File: config.mk
export PLATFORM = asap7
export DESIGN_NAME = scores_table_reader
export DESIGN_NICKNAME = d
export VERILOG_FILES = /design/src/rtl/scores_table_reader.sv
export SDC_FILE = /design/constraint.sdc
export NUM_CORES = 1
export LEC_CHECK = 0
export ABC_CLOCK_PERIOD_IN_PS = 567
export BUFFER_PORTS_ARGS = -buffer_cell BUFx2_ASAP7_75t_R
export CORE_MARGIN = 1.5
export CORE_UTILIZATION = 50
export CORNER = BC
export DETAILED_ROUTE_END_ITERATION = 16
export PLACE_DENSITY = 0.71
export SLEW_MARGIN = 15
export SYNTH_ARGS = -nofsm -noshare
export SYNTH_HDL_FRONTEND = slang
export SYNTH_SLANG_ARGS = --single-unit
File: constraint.sdc
# times in ps, capacitances in fF
create_clock -name CLK -period 567 [get_ports CLK]
set_input_delay 56.7 -clock CLK [delete_from_list [all_inputs] [get_ports CLK]]
set_output_delay 56.7 -clock CLK [all_outputs]
set_load 1 [all_outputs]
File: src/rtl/scores_table_reader.sv
`default_nettype none
// ============================================================================
// Module      : scores_table_reader
// Description : Scans NUM_ENTRIES score words from consecutive SD addresses
//               through the SD read handshake, keeps them in a local table and
//               tracks the best (largest unsigned) score and its index.
//               Requests that the SD controller never answers are re-issued
//               after a short backoff; a stalled scan ends in an error state.
// Revision    : 1.0 - initial release
// ============================================================================
module scores_table_reader #(
    parameter int          DATA_W         = 16,
    parameter int          NUM_ENTRIES    = 8,
    parameter logic [31:0] BASE_ADDRESS   = 32'd0,
    parameter logic [31:0] ADDR_STRIDE    = 32'd1,
    parameter int          TIMEOUT_CYCLES = 1024,
    parameter int          MAX_RETRY      = 3,
    localparam int         IDX_W          = (NUM_ENTRIES > 1) ? $clog2(NUM_ENTRIES) : 1
) (
    input  logic              CLK,
    input  logic              RESET,
    input  logic              TO_GET,
    input  logic              SD_HAS_INITIALIZED,
    input  logic              SD_IS_READING,
    input  logic [DATA_W-1:0] READ_DATA,
    output logic              SD_TO_READ,
    output logic [31:0]       SD_READ_ADDRESS,
    output logic              READ_FINISH,
    output logic              READ_ERROR,
    output logic [IDX_W:0]    ENTRIES_VALID,
    input  logic [IDX_W-1:0]  ENTRY_SEL,
    output logic [DATA_W-1:0] ENTRY_SCORE,
    output logic [DATA_W-1:0] BEST_SCORE,
    output logic [IDX_W-1:0]  BEST_INDEX
);

    localparam int TIMER_W     = (TIMEOUT_CYCLES > 1) ? $clog2(TIMEOUT_CYCLES) : 1;
    localparam int RETRY_W     = (MAX_RETRY > 0) ? $clog2(MAX_RETRY + 1) : 1;
    // Table is rounded up to a power of two so any ENTRY_SEL value indexes
    // a real word; words at or beyond NUM_ENTRIES are never written.
    localparam int TABLE_DEPTH = 1 << IDX_W;

    localparam logic [IDX_W-1:0]   LAST_IDX    = IDX_W'(NUM_ENTRIES - 1);
    localparam logic [IDX_W:0]     ENTRY_COUNT = (IDX_W + 1)'(NUM_ENTRIES);
    localparam logic [TIMER_W-1:0] TIMER_LAST  = TIMER_W'(TIMEOUT_CYCLES - 1);
    localparam logic [RETRY_W-1:0] RETRY_LIMIT = RETRY_W'(MAX_RETRY);

    typedef enum logic [2:0] {
        S_IDLE      = 3'd0,
        S_REQUEST   = 3'd1,
        S_BACKOFF   = 3'd2,
        S_WAIT_DONE = 3'd3,
        S_STORE     = 3'd4,
        S_DONE      = 3'd5,
        S_ERROR     = 3'd6
    } state_t;

    state_t               state;
    logic [IDX_W-1:0]     idx;
    logic [RETRY_W-1:0]   retry;
    logic [TIMER_W-1:0]   timer;
    logic                 to_get_q;
    logic [DATA_W-1:0]    score_table [TABLE_DEPTH];

    logic                 start_ok;
    logic                 launch;
    logic                 sel_in_range;

    // A scan may only start while the controller is up and idle. From IDLE
    // TO_GET acts as a level; from DONE/ERROR only a fresh rising edge
    // restarts, so a requester holding TO_GET high does not loop forever.
    assign start_ok = SD_HAS_INITIALIZED & ~SD_IS_READING;
    assign launch   = start_ok & TO_GET &
                      ((state == S_IDLE) |
                       (((state == S_DONE) | (state == S_ERROR)) & ~to_get_q));

    // Address follows idx, which only changes on the STORE exit edge
    assign SD_READ_ADDRESS = BASE_ADDRESS + (32'(idx) * ADDR_STRIDE);

    assign sel_in_range = ({1'b0, ENTRY_SEL} < ENTRY_COUNT);
    assign ENTRY_SCORE  = sel_in_range ? score_table[ENTRY_SEL] : '0;

    // Scan sequencer: request, wait for the read, store, advance
    always_ff @(posedge CLK or posedge RESET) begin
        if (RESET) begin
            state         <= S_IDLE;
            idx           <= '0;
            retry         <= '0;
            timer         <= '0;
            to_get_q      <= 1'b0;
            SD_TO_READ    <= 1'b0;
            READ_FINISH   <= 1'b0;
            READ_ERROR    <= 1'b0;
            ENTRIES_VALID <= '0;
            BEST_SCORE    <= '0;
            BEST_INDEX    <= '0;
            for (int i = 0; i < TABLE_DEPTH; i++) begin
                score_table[i] <= '0;
            end
        end else begin
            to_get_q <= TO_GET;
            if (launch) begin
                // Table words are kept; only the bookkeeping restarts
                state         <= S_REQUEST;
                SD_TO_READ    <= 1'b1;
                READ_FINISH   <= 1'b0;
                READ_ERROR    <= 1'b0;
                idx           <= '0;
                retry         <= '0;
                timer         <= '0;
                ENTRIES_VALID <= '0;
                BEST_SCORE    <= '0;
                BEST_INDEX    <= '0;
            end else begin
                case (state)
                    S_REQUEST: begin
                        if (SD_IS_READING) begin
                            state      <= S_WAIT_DONE;
                            SD_TO_READ <= 1'b0;
                            timer      <= '0;
                        end else if (timer == TIMER_LAST) begin
                            SD_TO_READ <= 1'b0;
                            timer      <= '0;
                            if (retry < RETRY_LIMIT) begin
                                retry <= retry + 1'b1;
                                state <= S_BACKOFF;
                            end else begin
                                READ_ERROR <= 1'b1;
                                state      <= S_ERROR;
                            end
                        end else begin
                            timer <= timer + 1'b1;
                        end
                    end
                    S_BACKOFF: begin
                        // One idle cycle so the controller sees a fresh request edge
                        timer      <= '0;
                        SD_TO_READ <= 1'b1;
                        state      <= S_REQUEST;
                    end
                    S_WAIT_DONE: begin
                        // An in-flight read is never re-issued; a stall is fatal
                        if (!SD_IS_READING) begin
                            state <= S_STORE;
                        end else if (timer == TIMER_LAST) begin
                            timer      <= '0;
                            READ_ERROR <= 1'b1;
                            state      <= S_ERROR;
                        end else begin
                            timer <= timer + 1'b1;
                        end
                    end
                    S_STORE: begin
                        score_table[idx] <= READ_DATA;
                        ENTRIES_VALID    <= ENTRIES_VALID + 1'b1;
                        // Strict compare keeps the lowest index on ties
                        if ((READ_DATA > BEST_SCORE) || (idx == '0)) begin
                            BEST_SCORE <= READ_DATA;
                            BEST_INDEX <= idx;
                        end
                        if (idx == LAST_IDX) begin
                            READ_FINISH <= 1'b1;
                            state       <= S_DONE;
                        end else begin
                            idx        <= idx + 1'b1;
                            retry      <= '0;
                            timer      <= '0;
                            SD_TO_READ <= 1'b1;
                            state      <= S_REQUEST;
                        end
                    end
                    S_IDLE, S_DONE, S_ERROR: begin
                    end
                    default: begin
                        SD_TO_READ <= 1'b0;
                        state      <= S_IDLE;
                    end
                endcase
            end
        end
    end

endmodule
`default_nettype wire
File: asap7_excerpts/config.mk
# Some lines of asap7/config.mk
# The design's config.mk overrides what is set with ?=.
export DONT_USE_CELLS          = *x1p*_ASAP7* *xp*_ASAP7*
export DONT_USE_CELLS          += SDF* ICG*
export IO_PLACER_H             ?= M4
export IO_PLACER_V             ?= M5
export MIN_ROUTING_LAYER       ?= M2
export MIN_CLK_ROUTING_LAYER   ?= M4
export MAX_ROUTING_LAYER       ?= M7
File: asap7_excerpts/tech.lef
# Some lines of asap7/lef/asap7_tech_1x_201209.lef
LAYER M1
  TYPE ROUTING ;
  DIRECTION VERTICAL ;
  PITCH 0.036 ;
  WIDTH 0.018 ;
END M1
LAYER M2
  TYPE ROUTING ;
  DIRECTION HORIZONTAL ;
  WIDTH 0.018 ;
  PITCH 0.045 0.036 ;
END M2
LAYER M3
  TYPE ROUTING ;
  DIRECTION VERTICAL ;
  PITCH 0.036 ;
  WIDTH 0.018 ;
END M3
LAYER M4
  TYPE ROUTING ;
  DIRECTION HORIZONTAL ;
  PITCH 0.048 ;
  WIDTH 0.024 ;
END M4
LAYER M5
  TYPE ROUTING ;
  DIRECTION VERTICAL ;
  PITCH 0.048 ;
  WIDTH 0.024 ;
END M5
LAYER M6
  TYPE ROUTING ;
  DIRECTION HORIZONTAL ;
  PITCH 0.064 ;
  WIDTH 0.032 ;
END M6
LAYER M7
  TYPE ROUTING ;
  DIRECTION VERTICAL ;
  PITCH 0.064 ;
  WIDTH 0.032 ;
  TYPE ROUTING ;
  DIRECTION VERTICAL ;
END M7
# Some lines of asap7/lef/asap7sc7p5t_28_R_1x_220121a.lef
SITE asap7sc7p5t
  CLASS CORE ;
  SIZE 0.054 BY 0.270 ;
END asap7sc7p5t
File: asap7_excerpts/setRC.tcl
# Some lines of asap7/setRC.tcl
# kohm/um and fF/um, for estimates until the routed wires are extracted.
set_layer_rc -layer M2 -resistance 4.62311E-02 -capacitance 1.84542E-01
set_layer_rc -layer M3 -resistance 3.63251E-02 -capacitance 1.53955E-01
set_layer_rc -layer M4 -resistance 2.03083E-02 -capacitance 1.89434E-01
set_layer_rc -layer M5 -resistance 1.93005E-02 -capacitance 1.71593E-01
set_layer_rc -layer M6 -resistance 1.18619E-02 -capacitance 1.76146E-01
set_layer_rc -layer M7 -resistance 1.25311E-02 -capacitance 1.47030E-01
set_wire_rc -signal -resistance 3.23151E-02 -capacitance 1.73323E-01
set_wire_rc -clock -resistance 5.13971E-02 -capacitance 1.44549E-01
File: asap7_excerpts/cells.lib
/* An excerpt, not the whole library; the values are those that the flow read. Cells: for some kinds
   of gate, the type with the most total area after synthesis of the first run. Some cells of the
   worst setup path after synthesis of the first run are included. Some of that path's arcs have
   their delay table, with only the index points near the path's slews and loads. Of an arc's
   conditions, only those that set its delay on the path are kept. The other tables are samples, cut
   to their first index points. Units and nominal conditions, the same in each file, are given once.
   Everything else is left out. */
/* asap7/lib/NLDM/asap7sc7p5t_AO_RVT_FF_nldm_211120.lib.gz */
library (asap7sc7p5t_AO_RVT_FF_nldm_211120) {
  delay_model : table_lookup;
  capacitive_load_unit (1,ff);
  leakage_power_unit : "1pW";
  time_unit : "1ps";
  voltage_unit : "1V";
  nom_temperature : 0;
  nom_voltage : 0.77;
  operating_conditions (PVT_0P77V_0C) {
    process : 1;
    temperature : 0;
    voltage : 0.77;
  }
  lu_table_template (delay_template_7x7_x1) {
    variable_1 : input_net_transition;
    variable_2 : total_output_net_capacitance;
  }
  cell (AO21x1_ASAP7_75t_R) {
    area : 0.08748;
    pin (Y) {
      direction : output;
      function : "(A1 * A2) + (B)";
      max_capacitance : 46.08;
      timing () {
        related_pin : "A2";
        timing_sense : positive_unate;
        timing_type : combinational;
        cell_fall (delay_template_7x7_x1) {
          index_1 ("5, 10, 20");
          index_2 ("0.72, 1.44");
          values ( \
            "13.5205, 15.6911", \
            "14.8948, 17.0571", \
            "17.4909, 19.6835" \
          );
        }
      }
    }
    pin (A1) {
      direction : input;
      capacitance : 0.620008;
    }
    pin (A2) {
      direction : input;
      capacitance : 0.634173;
    }
    pin (B) {
      direction : input;
      capacitance : 0.634463;
    }
  }
}
/* asap7/lib/NLDM/asap7sc7p5t_INVBUF_RVT_FF_nldm_220122.lib.gz */
library (asap7sc7p5t_INVBUF_RVT_FF_nldm_211120) {
  lu_table_template (delay_template_7x7_x1) {
    variable_1 : input_net_transition;
    variable_2 : total_output_net_capacitance;
  }
  cell (BUFx2_ASAP7_75t_R) {
    area : 0.0729;
    leakage_power () {
      value : 86.9786;
    }
    pin (Y) {
      direction : output;
      function : "A";
      max_capacitance : 92.16;
    }
    pin (A) {
      direction : input;
      capacitance : 0.577042;
    }
  }
  cell (BUFx6f_ASAP7_75t_R) {
    area : 0.1458;
    pin (Y) {
      direction : output;
      function : "A";
      max_capacitance : 184.32;
      timing () {
        related_pin : "A";
        timing_sense : positive_unate;
        timing_type : combinational;
        cell_fall (delay_template_7x7_x1) {
          index_1 ("10, 20, 40");
          index_2 ("5.76, 11.52");
          values ( \
            "14.9841, 17.745", \
            "18.0847, 20.795", \
            "22.59, 25.426" \
          );
        }
      }
    }
    pin (A) {
      direction : input;
      capacitance : 1.33316;
    }
  }
}
/* asap7/lib/NLDM/asap7sc7p5t_OA_RVT_FF_nldm_211120.lib.gz */
library (asap7sc7p5t_OA_RVT_FF_nldm_211120) {
  lu_table_template (delay_template_7x7_x1) {
    variable_1 : input_net_transition;
    variable_2 : total_output_net_capacitance;
  }
  cell (OA21x2_ASAP7_75t_R) {
    area : 0.10206;
    leakage_power () {
      value : 118.393;
    }
    pin (Y) {
      direction : output;
      function : "(A1 * B) + (A2 * B)";
      max_capacitance : 92.16;
    }
    pin (A1) {
      direction : input;
      capacitance : 0.618357;
    }
    pin (A2) {
      direction : input;
      capacitance : 0.64849;
    }
    pin (B) {
      direction : input;
      capacitance : 0.636321;
    }
  }
  cell (OAI21x1_ASAP7_75t_R) {
    area : 0.11664;
    pin (Y) {
      direction : output;
      function : "(!A1 * !A2) + (!B)";
      max_capacitance : 46.08;
      timing () {
        related_pin : "B";
        timing_sense : negative_unate;
        timing_type : combinational;
        when : "(!A1 * A2)";
        cell_rise (delay_template_7x7_x1) {
          index_1 ("5, 10, 20, 40");
          index_2 ("0.72, 1.44, 2.88");
          values ( \
            "4.5153, 5.54415, 7.57303", \
            "5.77036, 7.0775, 9.24196", \
            "7.50921, 9.28714, 12.1151", \
            "9.86958, 12.2873, 16.1448" \
          );
        }
      }
    }
    pin (A1) {
      direction : input;
      capacitance : 1.23921;
    }
    pin (A2) {
      direction : input;
      capacitance : 1.07892;
    }
    pin (B) {
      direction : input;
      capacitance : 1.37889;
    }
  }
}
/* asap7/lib/NLDM/asap7sc7p5t_SIMPLE_RVT_FF_nldm_211120.lib.gz */
library (asap7sc7p5t_SIMPLE_RVT_FF_nldm_250407) {
  lu_table_template (delay_template_7x7) {
    variable_1 : input_net_transition;
    variable_2 : total_output_net_capacitance;
  }
  power_lut_template (power_template_7x7) {
    variable_1 : input_transition_time;
    variable_2 : total_output_net_capacitance;
  }
  cell (NAND2x1_ASAP7_75t_R) {
    area : 0.08748;
    cell_leakage_power : 73.0228;
    leakage_power () {
      value : 73.0228;
    }
    pin (Y) {
      direction : output;
      function : "(!A) + (!B)";
      max_capacitance : 46.08;
      timing () {
        related_pin : "A";
        timing_sense : negative_unate;
        timing_type : combinational;
        cell_fall (delay_template_7x7) {
          index_1 ("10, 20");
          index_2 ("0.72, 1.44");
          values ( \
            "6.52672, 8.19198", \
            "7.63134, 9.55224" \
          );
        }
      }
      internal_power () {
        related_pin : "B";
        rise_power (power_template_7x7) {
          index_1 ("5, 10, 20");
          index_2 ("0.72, 1.44, 2.88");
          values ( \
            "0.258992, 0.283162, 0.305277", \
            "0.236216, 0.257186, 0.281577", \
            "0.228164, 0.240709, 0.257539" \
          );
        }
      }
    }
    pin (A) {
      direction : input;
      capacitance : 1.07898;
    }
    pin (B) {
      direction : input;
      capacitance : 1.08055;
    }
  }
  cell (OR4x1_ASAP7_75t_R) {
    area : 0.10206;
    pin (Y) {
      direction : output;
      function : "(A) + (B) + (C) + (D)";
      max_capacitance : 46.08;
      timing () {
        related_pin : "C";
        timing_sense : positive_unate;
        timing_type : combinational;
        cell_fall (delay_template_7x7) {
          index_1 ("5, 10");
          index_2 ("0.72, 1.44");
          values ( \
            "25.011, 27.8934", \
            "25.9044, 28.7735" \
          );
        }
      }
    }
    pin (A) {
      direction : input;
      capacitance : 0.65693;
    }
    pin (B) {
      direction : input;
      capacitance : 0.613645;
    }
    pin (C) {
      direction : input;
      capacitance : 0.612334;
    }
    pin (D) {
      direction : input;
      capacitance : 0.630443;
    }
  }
  cell (XOR2x2_ASAP7_75t_R) {
    area : 0.16038;
    pin (Y) {
      direction : output;
      function : "(A * !B) + (!A * B)";
      max_capacitance : 92.16;
      timing () {
        related_pin : "B";
        timing_sense : non_unate;
        timing_type : combinational;
        cell_rise (delay_template_7x7) {
          index_1 ("20, 40, 80");
          index_2 ("1.44, 2.88");
          values ( \
            "28.3523, 30.9757", \
            "32.7811, 35.3928", \
            "39.2371, 41.8523" \
          );
        }
      }
    }
    pin (A) {
      direction : input;
      capacitance : 0.995826;
    }
    pin (B) {
      direction : input;
      capacitance : 1.08174;
    }
  }
}
/* asap7/lib/NLDM/asap7sc7p5t_SEQ_RVT_FF_nldm_220123.lib */
library (asap7sc7p5t_SEQ_RVT_FF_nldm_220123) {
  lu_table_template (delay_template_7x7) {
    variable_1 : input_net_transition;
    variable_2 : total_output_net_capacitance;
  }
  power_lut_template (passive_power_template_7x1) {
    variable_1 : input_transition_time;
  }
  cell (DFFASRHQNx1_ASAP7_75t_R) {
    area : 0.37908;
    leakage_power () {
      value : 190.671;
    }
    pin (QN) {
      direction : output;
      function : "IQN";
      max_capacitance : 46.08;
      timing () {
        related_pin : "CLK";
        timing_sense : non_unate;
        timing_type : rising_edge;
        cell_rise (delay_template_7x7) {
          index_1 ("5, 10");
          index_2 ("2.88, 5.76");
          values ( \
            "46.3054, 55.9834", \
            "47.8334, 57.5094" \
          );
        }
      }
    }
    pin (CLK) {
      direction : input;
      capacitance : 0.503152;
      internal_power () {
        when : "(!D * !RESETN * !SETN * !QN)";
        rise_power (passive_power_template_7x1) {
          index_1 ("5, 10");
          values ( \
            "0.3345, 0.32966" \
          );
        }
      }
    }
    pin (D) {
      direction : input;
      capacitance : 0.623429;
    }
    pin (RESETN) {
      direction : input;
      capacitance : 0.802909;
    }
    pin (SETN) {
      direction : input;
      capacitance : 1.16446;
    }
    ff (IQN,IQNN) {
      clear : "!SETN";
      clocked_on : "CLK";
      next_state : "!D";
      preset : "!RESETN";
    }
  }
}
-- After elaboration in Yosys (flattened, before gate mapping)
Cells that the tools add are included.
- output and inout bits: 74
- word-level logic and storage cells: 132
- register bits: 173
- input bits: 24
- add/sub/neg operators: 4
- magnitude comparators: 5
- eq/ne operators: 20
- muxes and demuxes: 52
- reductions and logical operators: 21
- bitwise operators: 11
- operators with widths (cell ; number):
    $bwmux 128 ; 1
    $mux 16 ; 6
    $mux 10 ; 5
    $bmux 16 s3 ; 1
    $demux 16 s3 ; 1
    $pmux 10 s4 ; 1
    $mux 3 ; 13
    $ne 3x3->1 const B ; 7
    $gt 16x16->1 ; 1
    $pmux 3 s5 ; 1
    $mux 1 ; 13
    $eq 3x3->1 const B ; 4
    $add 10x1->10 const B ; 1
    $eq 10x10->1 const B ; 1
    $mux 2 ; 5
    $reduce_and 3->1 ; 3
    $ge 4x4->1 const B ; 2
    $mux 4 ; 2
    $ne 4x4->1 const B ; 2
    $not 3->4 ; 2
    $reduce_and 2->1 ; 4
    $eq 3x2->1 const B ; 2
    $logic_not 3->1 ; 2
    $reduce_and 6->1 ; 1
    22 further kinds ; 32

-- Longest topological paths before layout
Gate-level depths: netlist of the first run.
- depth in word-level cells: 7
- mapped depth: 10
- depth with buffers taken out: 7

-- Worst setup path after synthesis of the first run
No wires, ideal clock.
- kind: reg-to-reg
- from: register BEST_SCORE[15]
- to: register BEST_SCORE[1]
- arrival: 228.4 ps
- period minus slack after synthesis: 243.8 ps
- setup time: 15.4 ps
- path slack: 323.2 ps
- cell stages (with the launch flop): 10
- required time: 551.6 ps
- path buffers: 2
- path through: DFFASRHQNx1 XOR2x2 AND4x1 NAND2x1 OR4x1 OR3x1 BUFx6f BUFx2 AO21x1 OAI21x1
- longest elaborated chain between the ends: 4
- ends and longest elaborated chain (item ; RTL line ; source):
    start, declared ; 33 ; output logic [DATA_W-1:0] BEST_SCORE,
    start signal, assigned ; 95 ; BEST_SCORE <= '0;
    start signal, assigned ; 112 ; BEST_SCORE <= '0;
    start signal, assigned ; 158 ; BEST_SCORE <= READ_DATA;
    $gt 16x16->1 ; 157 ; if ((READ_DATA > BEST_SCORE) || (idx == '0)) begin
    $logic_or 1x1->1 ; 157 ;
    $reduce_bool 2->1 (no source line) ; n/a ;
    $reduce_and 2->1 (no source line) ; n/a ;
Every way passes these cells.
A chain may end at the register's enable or synchronous reset.

-- Final worst setup path of the first run
- from: input ENTRY_SEL[0]
- to: output ENTRY_SCORE[2]
- longest elaborated chain between the ends: 4
- ends and longest elaborated chain (item ; RTL line ; source):
    start, declared ; 31 ; input logic [IDX_W-1:0] ENTRY_SEL,
    $not 3->4 (not written as such) ; 81 ; assign ENTRY_SCORE = sel_in_range ? score_table[ENTRY_SEL] : '0;
    $bmux 16 s3 ; 81 ;
    $mux 16 (not written as such) (2 in a row) ; 81 ;
    end, declared ; 32 ; output logic [DATA_W-1:0] ENTRY_SCORE,
Every way passes these cells. The select of a mux whose other input is x is not followed.

-- The excerpt's cells in the synthesized netlist of the first run
- instances and area (library cell ; number ; area (um^2)):
    DFFASRHQNx1 ; 173 ; 65.581
    NAND2x1 ; 203 ; 17.758
    OA21x2 ; 155 ; 15.819
    BUFx2 ; 103 ; 7.509
    OAI21x1 ; 42 ; 4.899
    AO21x1 ; 45 ; 3.937
    XOR2x2 ; 16 ; 2.566
    OR4x1 ; 10 ; 1.021
    BUFx6f ; 1 ; 0.146
    types not in the excerpt (27) ; 284 ; 24.480
    total ; 1032 ; 143.715

-- Slew, load and delay along the worst setup path after synthesis of the first run
No wires, ideal clock.
- kind: reg-to-reg
- launch clock arrival: 0.0 ps
- arcs (library cell ; pins ; edges ; slew at the input (ps) ; load capacitance (fF) ; cell delay (ps) ; arrival at the output (ps)):
    DFFASRHQNx1 ; CLK -> QN ; rise -> rise ; 0.0 ; 4.21 ; 49.2 ; 49.2
    XOR2x2 ; B -> Y ; rise -> rise ; 35.0 ; 1.24 ; 31.3 ; 80.6
    AND4x1 ; D -> Y ; rise -> rise ; 8.8 ; 1.99 ; 26.7 ; 107.3
    NAND2x1 ; A -> Y ; rise -> fall ; 17.9 ; 0.61 ; 7.1 ; 114.4
    OR4x1 ; C -> Y ; fall -> fall ; 7.2 ; 1.29 ; 27.7 ; 142.1
    OR3x1 ; C -> Y ; fall -> fall ; 12.9 ; 1.33 ; 23.3 ; 165.4
    BUFx6f ; A -> Y ; fall -> fall ; 11.7 ; 7.67 ; 16.4 ; 181.8
    BUFx2 ; A -> Y ; fall -> fall ; 10.0 ; 6.34 ; 21.7 ; 203.6
    AO21x1 ; A2 -> Y ; fall -> fall ; 18.7 ; 1.38 ; 19.1 ; 222.7
    OAI21x1 ; B -> Y ; fall -> rise ; 10.4 ; 0.62 ; 5.7 ; 228.4
- arrival: 228.4 ps
- required time: 551.6 ps
- path slack: 323.2 ps

==> results_dict.tcl, run 1 <==
set metrics [dict create \
    synth_adder_area_share 0.00365 \
    drt-total-wl_mm 3.08 \
    synthSimpleGateAreaFrac 0.194 \
    final_cell_area_um2 159 \
    syn_area_um2 144 \
    drtIter0Drc 357 \
    port_buffers 68 \
    path_common_cell "BUFx2" \
    worstMarginPinSlew_ps 247 \
    synth_seq_area_share 0.456 \
    start_util 0.508 \
    cp-start-kind "primary input" \
    crit_required_ps 510 \
    final.setup.worst_slack_ps 211 \
    clk_pin_slew_ps 14 \
    drt-wirelength-per-cell_um 2.27 \
    placed_area_um2 153 \
    layout.nets 1242 \
    coreArea_um2 283 \
    dr.pass1.iters 4 \
    period_needed_ps 356 \
    die_x_um 20.0 \
    dieArea_um2 398 \
    hp-class "primary input to flop" \
    syn_to_final_growth_pct 11.0 \
    clock_skew_ps 5.20 \
    synth-xor-area-share 0.0234 \
    max-slew-margin-rel 0.229 \
    critical_path_class "primary input to output port" \
    pre_cts_ws_ps 218 \
    cap_violations 0 \
    crit_fanout 49 \
    yosysWarnings 1 \
    vias 9925 \
    powerDensity_nw_per_um2 15100 \
    syn_area_per_cell_um2 0.139 \
    whs_ps 5.36 \
    routabilityCongestion 0.559 \
    final-hold-violation-count 0 \
    ir_worst_vdd_mv 3.81 \
    track_usage 0.0918 \
    die_h_um 20.0 \
    grt_overflow 0 \
    grt_max_degree 69 \
    grt_pass1_vias 8580 \
    cp-end-kind "output port" \
    critPathMaxStageDelay_ps 64 \
    seqCellArea_um2 65.6 \
    dp_cells 1322 \
    clk_path_buf_depth 2 \
    async_flop_share 1.00 \
    place_hpwl_mm 2.10 \
    io_pins 98 \
    numCtsBuffers 17 \
    max_freq_mhz 2810 \
    layout-drive-gt1-share 0.307 \
    cts_root_buf "BUFx4" \
    syn_inst 1032 \
    synth_flop_cell "DFFASRHQNx1" \
    drc 0 \
    rows 62 \
    layoutNonFillerInstCount 1355 \
    finalCritPeriodShare 0.628 \
    clkSinkCount 173 \
    ys_types 36 \
    tns_ps 0 \
    outcome "finished, final reports clean" \
    leakagePower_nw 74.6 \
    ant_nets 0 \
    num_antenna_cells 0 \
    grt_pass1_wl_mm 4.78 \
    path_cells "BUFx2 -> INVx1 -> OA211x2 -> AO21x1 -> OA21x2 -> BUFx2" \
    vias_per_cell 7.32 \
    drv_slew 0 \
    clk_latency_ps 64 \
    synth_comb_area_leader "compound AO/OA/AOI/OAI gates" \
    synth_compound_area_frac 0.236 \
    setup_viol 0 \
    slowest_stage "INVx1" \
    ys_ff_latch 173 \
    fillers 1526 \
    cts_tree "done" \
    multi_input_area_um2 65.7 \
    crit_arrival_ps 300 \
    rsz0062_at_grt "false" \
    htreeDepth 4 \
]
[sequential cells by signal (all words and copies together), names as in the netlist]
signal / cells
BEST_INDEX: 3
BEST_SCORE: 16
ENTRIES_VALID: 4
READ_ERROR: 1
READ_FINISH: 1
SD_TO_READ: 1
idx: 3
retry: 2
score_table: 128
state: 3
timer: 10
to_get_q: 1
[cell usage after synthesis (2+ instances only)]
master / count / area share
BUFx3: 3 / 0.0018
OAI21x1: 42 / 0.034
AO32x1: 4 / 0.0032
AND3x1: 17 / 0.010
AOI21x1: 2 / 0.0016
OA211x2: 52 / 0.042
NOR2x1: 9 / 0.0055
MAJx2: 4 / 0.0037
AO22x1: 4 / 0.0037
AO221x1: 5 / 0.0051
XOR2x2: 16 / 0.018
XNOR2x2: 5 / 0.0056
AO21x1: 45 / 0.027
NAND2x2: 2 / 0.0020
OR3x1: 30 / 0.018
AND2x2: 10 / 0.0061
NAND2x1: 203 / 0.12
INVx1: 95 / 0.029
AOI211x1: 3 / 0.0037
OA21x2: 155 / 0.11
OR2x2: 23 / 0.014
DFFASRHQNx1: 173 / 0.46
BUFx2: 103 / 0.052
OR4x1: 10 / 0.0071
AND4x1: 6 / 0.0043
[placed cells by master (no fill, tap or decap), types with 30 or more instances in the layout]
cell	instances
AO21x1	45
OR3x1	30
OA21x2	155
INVx1	94
TIEHIx1	173
OAI21x1	42
NAND2x1	203
BUFx2	69
DFFASRHQNx1	173
OA211x2	52
[area by class of cell]
| cell class | count | area share |
|---|---|---|
| clock inverters | 11 | 0.0110 |
| well taps | 124 | 0.0227 |
| multi-input cells | 654 | 0.412 |
| clock buffers | 21 | 0.0266 |
| flip-flops and latches | 173 | 0.411 |
| inverters | 95 | 0.0262 |
| repair buffers | 75 | 0.0348 |
| tie cells | 202 | 0.0554 |
[worst max-delay path, delay by kind of cell]
family                 cells  cell delay, ps
buffers and inverters      3             141
AO/OA/AOI/OAI              3              86
[final timing paths]
kind	startpoint	end	slack [ps]	cells after the start
max	ENTRY_SEL[0]	ENTRY_SCORE[2]	211	6
min	TO_GET	to_get_q	5	2
max reg2reg	state[2]	BEST_SCORE[12]	223	7
max in group asynchronous	RESET	score_table[71]	415	3
min reg2reg	BEST_INDEX[0]	BEST_INDEX[0]	39	1
min in group asynchronous	RESET	score_table[0]	15	2
[per-stage QoR]
step	total power [mW]	utilization
floorplan	1.86	-
global placement	1.98	0.542
detailed placement	1.99	0.542
CTS	2.41	0.564
global route	2.48	0.564
finish	2.41	0.564
[metal layers]
layer  global-route usage  wire length [um]  part of all wire
M2                  0.237              1190              0.39
M3                  0.170              1430              0.46
M4                 0.0284               400              0.13
M5                 0.0168                55             0.018
M6                      0                 0                 0
M7                      0                 0                 0
[power breakdown]
group | switching [mW] | total, mW | internal [mW]
logic | 0.427 | 1.01 | 0.579
registers | 0.221 | 0.981 | 0.761
clock network | 0.194 | 0.419 | 0.225
[repair_timing]
action / 4_1_cts / 5_1_grt
hold buffers: 1 / 0
gates resized for setup: 0 / 0
setup buffers: 0 / 0
endpoints found under the hold margin: 1 / 0
[kinds of logic (layout without fill, tap and decap cells)]
family	Yosys count	in the layout
AO/OA/AOI/OAI	316	316
AND/OR/NAND/NOR	313	313
buffers and inverters	203	202
flip-flops	173	173
XOR/XNOR	21	21
adder cells (fa/ha/maj)	4	4
other	2	202
No activity file was read; power rests on OpenSTA's default activity.
==> inputs of run 2 (changes only) <==
--- a/config.mk
+++ b/config.mk
@@ -5,7 +5,7 @@
 export SDC_FILE = /design/constraint.sdc
 export NUM_CORES = 1
 export LEC_CHECK = 0
-export ABC_CLOCK_PERIOD_IN_PS = 567
+export ABC_CLOCK_PERIOD_IN_PS = 350
 export BUFFER_PORTS_ARGS = -buffer_cell BUFx2_ASAP7_75t_R
 export CORE_MARGIN = 1.5
 export CORE_UTILIZATION = 50
==> constraint.sdc (replaced) <==
# times in ps, capacitances in fF
create_clock -name CLK -period 350 [get_ports CLK]
set_input_delay 35 -clock CLK [delete_from_list [all_inputs] [get_ports CLK]]
set_output_delay 35 -clock CLK [all_outputs]
set_load 1 [all_outputs]
==> run 2 against run 1 <==
  * Clock power is 67% higher
  * Die area stayed put
  * Hold slack worse by 4.0 ps
  * Non-clock buffer count is 25 higher
  * Final area is 1.6% higher
  * Clock skew is 0.79 ps lower
  * Via count is 0.71% lower
  * Wire length is 4.6% lower
  * Core utilization is 0.89 points higher
  * Critical endpoint is now timer[7]
  * Largest cell class unchanged
  * Largest power group unchanged
  * Highest routed layer unchanged
==> results_dict.tcl, run 2 (same netlist as run 1, synthesis figures left out) <==
set metrics [dict create \
    track_usage 0.0886 \
    worstMarginPinSlew_ps 137 \
    busiest_layer "M2" \
    num_antenna_cells 0 \
    intPower_mw 2.56 \
    grt_max_degree 52 \
    cap_violations 0 \
    layout-drive-gt1-share 0.321 \
    dieArea_um2 398 \
    clk_path_buf_depth 2 \
    numCtsBuffers 17 \
    critical_path_class "flop to flop" \
    seqCellArea_um2 65.6 \
    regMostFlops "score_table" \
    power_frac_clock 0.180 \
    clkSinkCount 173 \
    vias_per_cell 7.14 \
    cts_tree "done" \
    drt-total-wl_mm 2.94 \
    drc 0 \
    drtIter0Drc 243 \
    dr.pass1.iters 3 \
    layout.nets 1267 \
    final_common_cell "NAND2x1" \
    top_regs "score_table: 128 flops, BEST_SCORE: 16 flops, timer: 10 flops" \
    cts_root_buf "BUFx4" \
    largest_reg_flops 128 \
    start_util 0.508 \
    cp-start-kind "flop" \
    switching_share 0.345 \
    ir_worst_vdd_mv 6.23 \
    multi_input_area_um2 65.7 \
    leakagePower_nw 77.5 \
    fillers 1555 \
    use_m4 0.0225 \
    rsz0062_at_grt "false" \
    syn_to_final_growth_pct 12.7 \
    clock_skew_ps 4.41 \
    power_frac_seq 0.404 \
    crit_arrival_ps 326 \
    ant_nets 0 \
    final-hold-violation-count 0 \
    final_cell_mix "NAND2x1, DFFASRHQNx1, TIEHIx1" \
    coreArea_um2 283 \
    period_needed_ps 278 \
    grt_pass1_vias 8689 \
    clk_pin_slew_ps 15 \
    clk_latency_ps 64 \
    crit_fanout 11 \
    power_mw 3.90 \
    rows 62 \
    max_freq_mhz 3600 \
    max-slew-margin-rel 0.573 \
    place_hpwl_mm 2.01 \
    p_sw_mw 1.35 \
    grt_overflow 0 \
    grt_pass1_wl_mm 4.67 \
    drt-wirelength-per-cell_um 2.13 \
    die_h_um 20.0 \
    combPwrFrac 0.416 \
    routabilityCongestion 0.563 \
    cp-end-kind "flop" \
    finalCritPeriodShare 0.794 \
    port_buffers 68 \
    drv_slew 0 \
    grtUsagem3 0.168 \
    hp-class "primary input to flop" \
    setup_viol 0 \
    tns_ps 0 \
    htreeDepth 4 \
    io_pins 98 \
    vias 9855 \
    grt_use_m2 0.228 \
    die_x_um 20.0 \
    outcome "finished, final reports clean" \
    powerDensity_nw_per_um2 24100 \
    crit_required_ps 398 \
]
==> run 2: cell types whose count changed in the layout (fill, tap and decap cells not counted) <==
cell,before,now
BUFx3,6,14
BUFx12,3,5
INVx3,2,1
BUFx8,1,0
BUFx2,69,81
BUFx6f,0,5
==> run 2: final timing paths <==
check	from	end	slack, ps	cells past startpoint
max reg2reg	state[0]	timer[7]	72	7
min in group asynchronous	RESET	score_table[2]	12	4
min reg2reg	BEST_INDEX[0]	BEST_INDEX[0]	39	1
max	state[0]	timer[7]	72	7
min	READ_DATA[7]	score_table[7]	1	2
max in group asynchronous	RESET	score_table[107]	248	5
==> run 2: critical path, cell delays in order, from the launching register on <==
cell and delay (ps):
DFFASRHQNx1 66, NAND2x1 42, XNOR2x2 30, AO221x1 37, OR4x1 38, NOR2x1 11
XNOR2x2 22, AND2x2 14
==> run 2: power by group through the flow <==
stage               Clock (mW)  Combinational (mW)  Sequential (mW)
finish                   0.701                1.62             1.58
global route             0.729                1.70             1.60
CTS                      0.708                1.63             1.58
detailed placement           0                1.62             1.59
global placement             0                1.60             1.59
floorplan                    0                1.47             1.54
==> run 2: timing repair <==
action	in CTS	in global routing
hold endpoints to repair	94	0
setup buffers	0	0
hold buffers	13	0
resized for setup	0	0
==> run 2: final cells by class <==
cell class                      count  area share
Tie cell                          202      0.0545
Multi-Input combinational cell    654       0.406
Tap cell                          124      0.0223
Timing Repair Buffer              100      0.0485
Clock buffer                       22      0.0280
Inverter                           95      0.0258
Sequential cell                   173       0.405
Clock inverter                     10      0.0104
==> run 2: routing by layer <==
metal / up-vias / wire [um]
M4: 66 / 338
M7: - / 0
M6: 0 / 0
M1: 3609 / -
M3: 627 / 1390
M5: 0 / 51
M2: 5553 / 1160
==> run 2: metrics by stage <==
step	hold WS (ps)	cells	area [um2]	setup slack, ps	utilization
floorplan	25.0	1232	152	106	-
global placement	38.5	1335	155	80.4	0.547
global route	0.154	1380	162	62.1	0.573
finish	1.36	1380	162	72.0	0.573
CTS	0.409	1380	162	71.5	0.573
detailed placement	38.3	1335	155	76.7	0.547
==> inputs of run 3 (changes only) <==
--- a/config.mk
+++ b/config.mk
@@ -5,7 +5,7 @@
 export SDC_FILE = /design/constraint.sdc
 export NUM_CORES = 1
 export LEC_CHECK = 0
-export ABC_CLOCK_PERIOD_IN_PS = 350
+export ABC_CLOCK_PERIOD_IN_PS = 279
 export BUFFER_PORTS_ARGS = -buffer_cell BUFx2_ASAP7_75t_R
 export CORE_MARGIN = 1.5
 export CORE_UTILIZATION = 50
==> constraint.sdc (replaced) <==
# times in ps, capacitances in fF
create_clock -name CLK -period 279 [get_ports CLK]
set_input_delay 27.9 -clock CLK [delete_from_list [all_inputs] [get_ports CLK]]
set_output_delay 27.9 -clock CLK [all_outputs]
set_load 1 [all_outputs]
==> run 3 against run 2 <==
  * Die area unchanged
  * Global-route usage up 0.17 points
  * Fmax rose by 4.3%
  * Via count grew 2.4%
  * Count of clock-buffer cells in the layout is 3 lower
  * Non-clock buffer count rose by 33
  * Critical path type unchanged
  * Hold slack gained 1.9 ps
  * Register-to-register slack worse by 60 ps
  * Critical path depth did not move
  * Power increased by 24%
  * Clock power grew 10%
  * Highest routed layer unchanged
  * Core utilization grew 0.94 points
==> results_dict.tcl, run 3 (same netlist as run 1, synthesis figures left out) <==
set metrics [dict create \
    outcome "finished, final reports clean" \
    grt_pass1_wl_mm 4.75 \
    rows 62 \
    grt_pass1_vias 8928 \
    post_cts_resized 0 \
    num_antenna_cells 0 \
    cts_tree "done" \
    vias 10088 \
    clkSinkCount 173 \
    cts_root_buf "BUFx4" \
    track_usage 0.0904 \
    top_regs "score_table: 128 flops, BEST_SCORE: 16 flops, timer: 10 flops" \
    numCtsBuffers 17 \
    layout.nets 1300 \
    fin_util 0.582 \
    cap_violations 0 \
    place_hpwl_mm 2.05 \
    port_buffers 68 \
    clk_pin_slew_ps 17 \
    finalCritPeriodShare 0.956 \
    final_cell_mix "NAND2x1, DFFASRHQNx1, TIEHIx1" \
    power_mw 4.84 \
    syn_to_final_growth_pct 14.6 \
    route.m4.wl_um 349 \
    grt_max_degree 54 \
    crit_arrival_ps 322 \
    largest_reg_flops 128 \
    dr.pass1.iters 4 \
    critical_path_class "flop to flop" \
    clk_path_buf_depth 2 \
    htreeDepth 4 \
    cp-end-kind "flop" \
    leakagePower_nw 79.9 \
    dieArea_um2 398 \
    die_h_um 20.0 \
    tns_ps 0 \
    path_cells "XOR2x2 -> AND4x1 -> NAND2x1 -> OR4x1 -> OR3x1 -> NAND2x2 -> OAI21x1" \
    crit_required_ps 335 \
    cp_top_family "simple AND/OR/NAND/NOR gates" \
    final.setup.worst_slack_ps 12.4 \
    rsz0062_at_grt "false" \
    hp-class "primary input to flop" \
    final-hold-violation-count 0 \
    drc 0 \
    drt-total-wl_mm 3.00 \
    powerDensity_nw_per_um2 29400 \
    ir_worst_vdd_mv 8.81 \
    clk_latency_ps 64 \
    vias_per_cell 7.14 \
    setup_viol 0 \
    layout-drive-gt1-share 0.338 \
    m3RoutedLength_mm 1.45 \
    coreArea_um2 283 \
    drv_slew 0 \
    max-slew-margin-rel 0.605 \
    critPathBufInv 0 \
    final_common_cell "NAND2x1" \
    period_needed_ps 267 \
    cp-start-kind "flop" \
    drt-wirelength-per-cell_um 2.12 \
    max_freq_mhz 3750 \
    regMostFlops "score_table" \
    ant_nets 0 \
    slowest_stage "DFFASRHQNx1" \
    io_pins 98 \
    clock_skew_ps 4.71 \
    critPathMaxStageDelay_ps 54 \
    routabilityCongestion 0.546 \
    start_util 0.508 \
    crit_fanout 18 \
    worstMarginPinSlew_ps 126 \
    drtIter0Drc 237 \
    die_x_um 20.0 \
    pre_cts_ws_ps 21.6 \
    routedLengthm2_mm 1.15 \
    grt_overflow 0 \
]
## run 3: per-stage QoR
stage / cell area [um2] / hold slack (ps) / instances
final: 165 / 3.26 / 1413
after global routing: 165 / 1.47 / 1413
after CTS: 165 / 0.944 / 1412
after detailed placement: 158 / 31.5 / 1362
after global placement: 158 / 31.3 / 1362
after floorplan: 152 / 17.9 / 1232
## run 3: layer usage
layer	part of all wire	track usage	up-vias
M1	-	-	3675
M2	0.38	0.229	5658
M3	0.48	0.176	691
M4	0.12	0.0214	64
M5	0.017	0.0161	0
M6	0	0	0
M7	0	0	-
## run 3: repair_timing
| action | 4_1_cts | 5_1_grt |
|---|---|---|
| setup buffers | 0 | 0 |
| hold buffers | 18 | 1 |
| endpoints found under the hold margin | 114 | 1 |
## run 3: cell type report
| class | count | area, um2 |
|---|---|---|
| inverters | 95 | 4.18 |
| multi-input cells | 654 | 65.7 |
| repair buffers | 133 | 11.1 |
| clock buffers | 19 | 3.51 |
| clock inverters | 13 | 2.10 |
| flip-flops and latches | 173 | 65.6 |
| tie cells | 202 | 8.84 |
| well taps | 124 | 3.62 |
| fillers | 1465 | 118 |
## run 3: worst register-to-register path, stage delays in order (launching register included)
cell and delay, ps:
DFFASRHQNx1 54, XOR2x2 32, AND4x1 27, NAND2x1 8, OR4x1 29, OR3x1 41
NAND2x2 47, OAI21x1 22
## run 3: where the power goes
group,internal (mW),switching (mW)
clock,0.381,0.393
combinational,1.22,0.903
sequential,1.54,0.401
## run 3: worst paths after layout
| kind | from | end | slack, ps | cells past startpoint |
|---|---|---|---|---|
| worst min-delay path | READ_DATA[11] | score_table[27] | 3 | 3 |
| max in group asynchronous | RESET | score_table[123] | 167 | 5 |
| worst min register to register | BEST_INDEX[1] | BEST_INDEX[1] | 39 | 1 |
| min in group asynchronous | RESET | score_table[98] | 6 | 4 |
| worst max register to register | BEST_SCORE[12] | BEST_SCORE[6] | 12 | 7 |
| worst max-delay path | BEST_SCORE[12] | BEST_SCORE[6] | 12 | 7 |
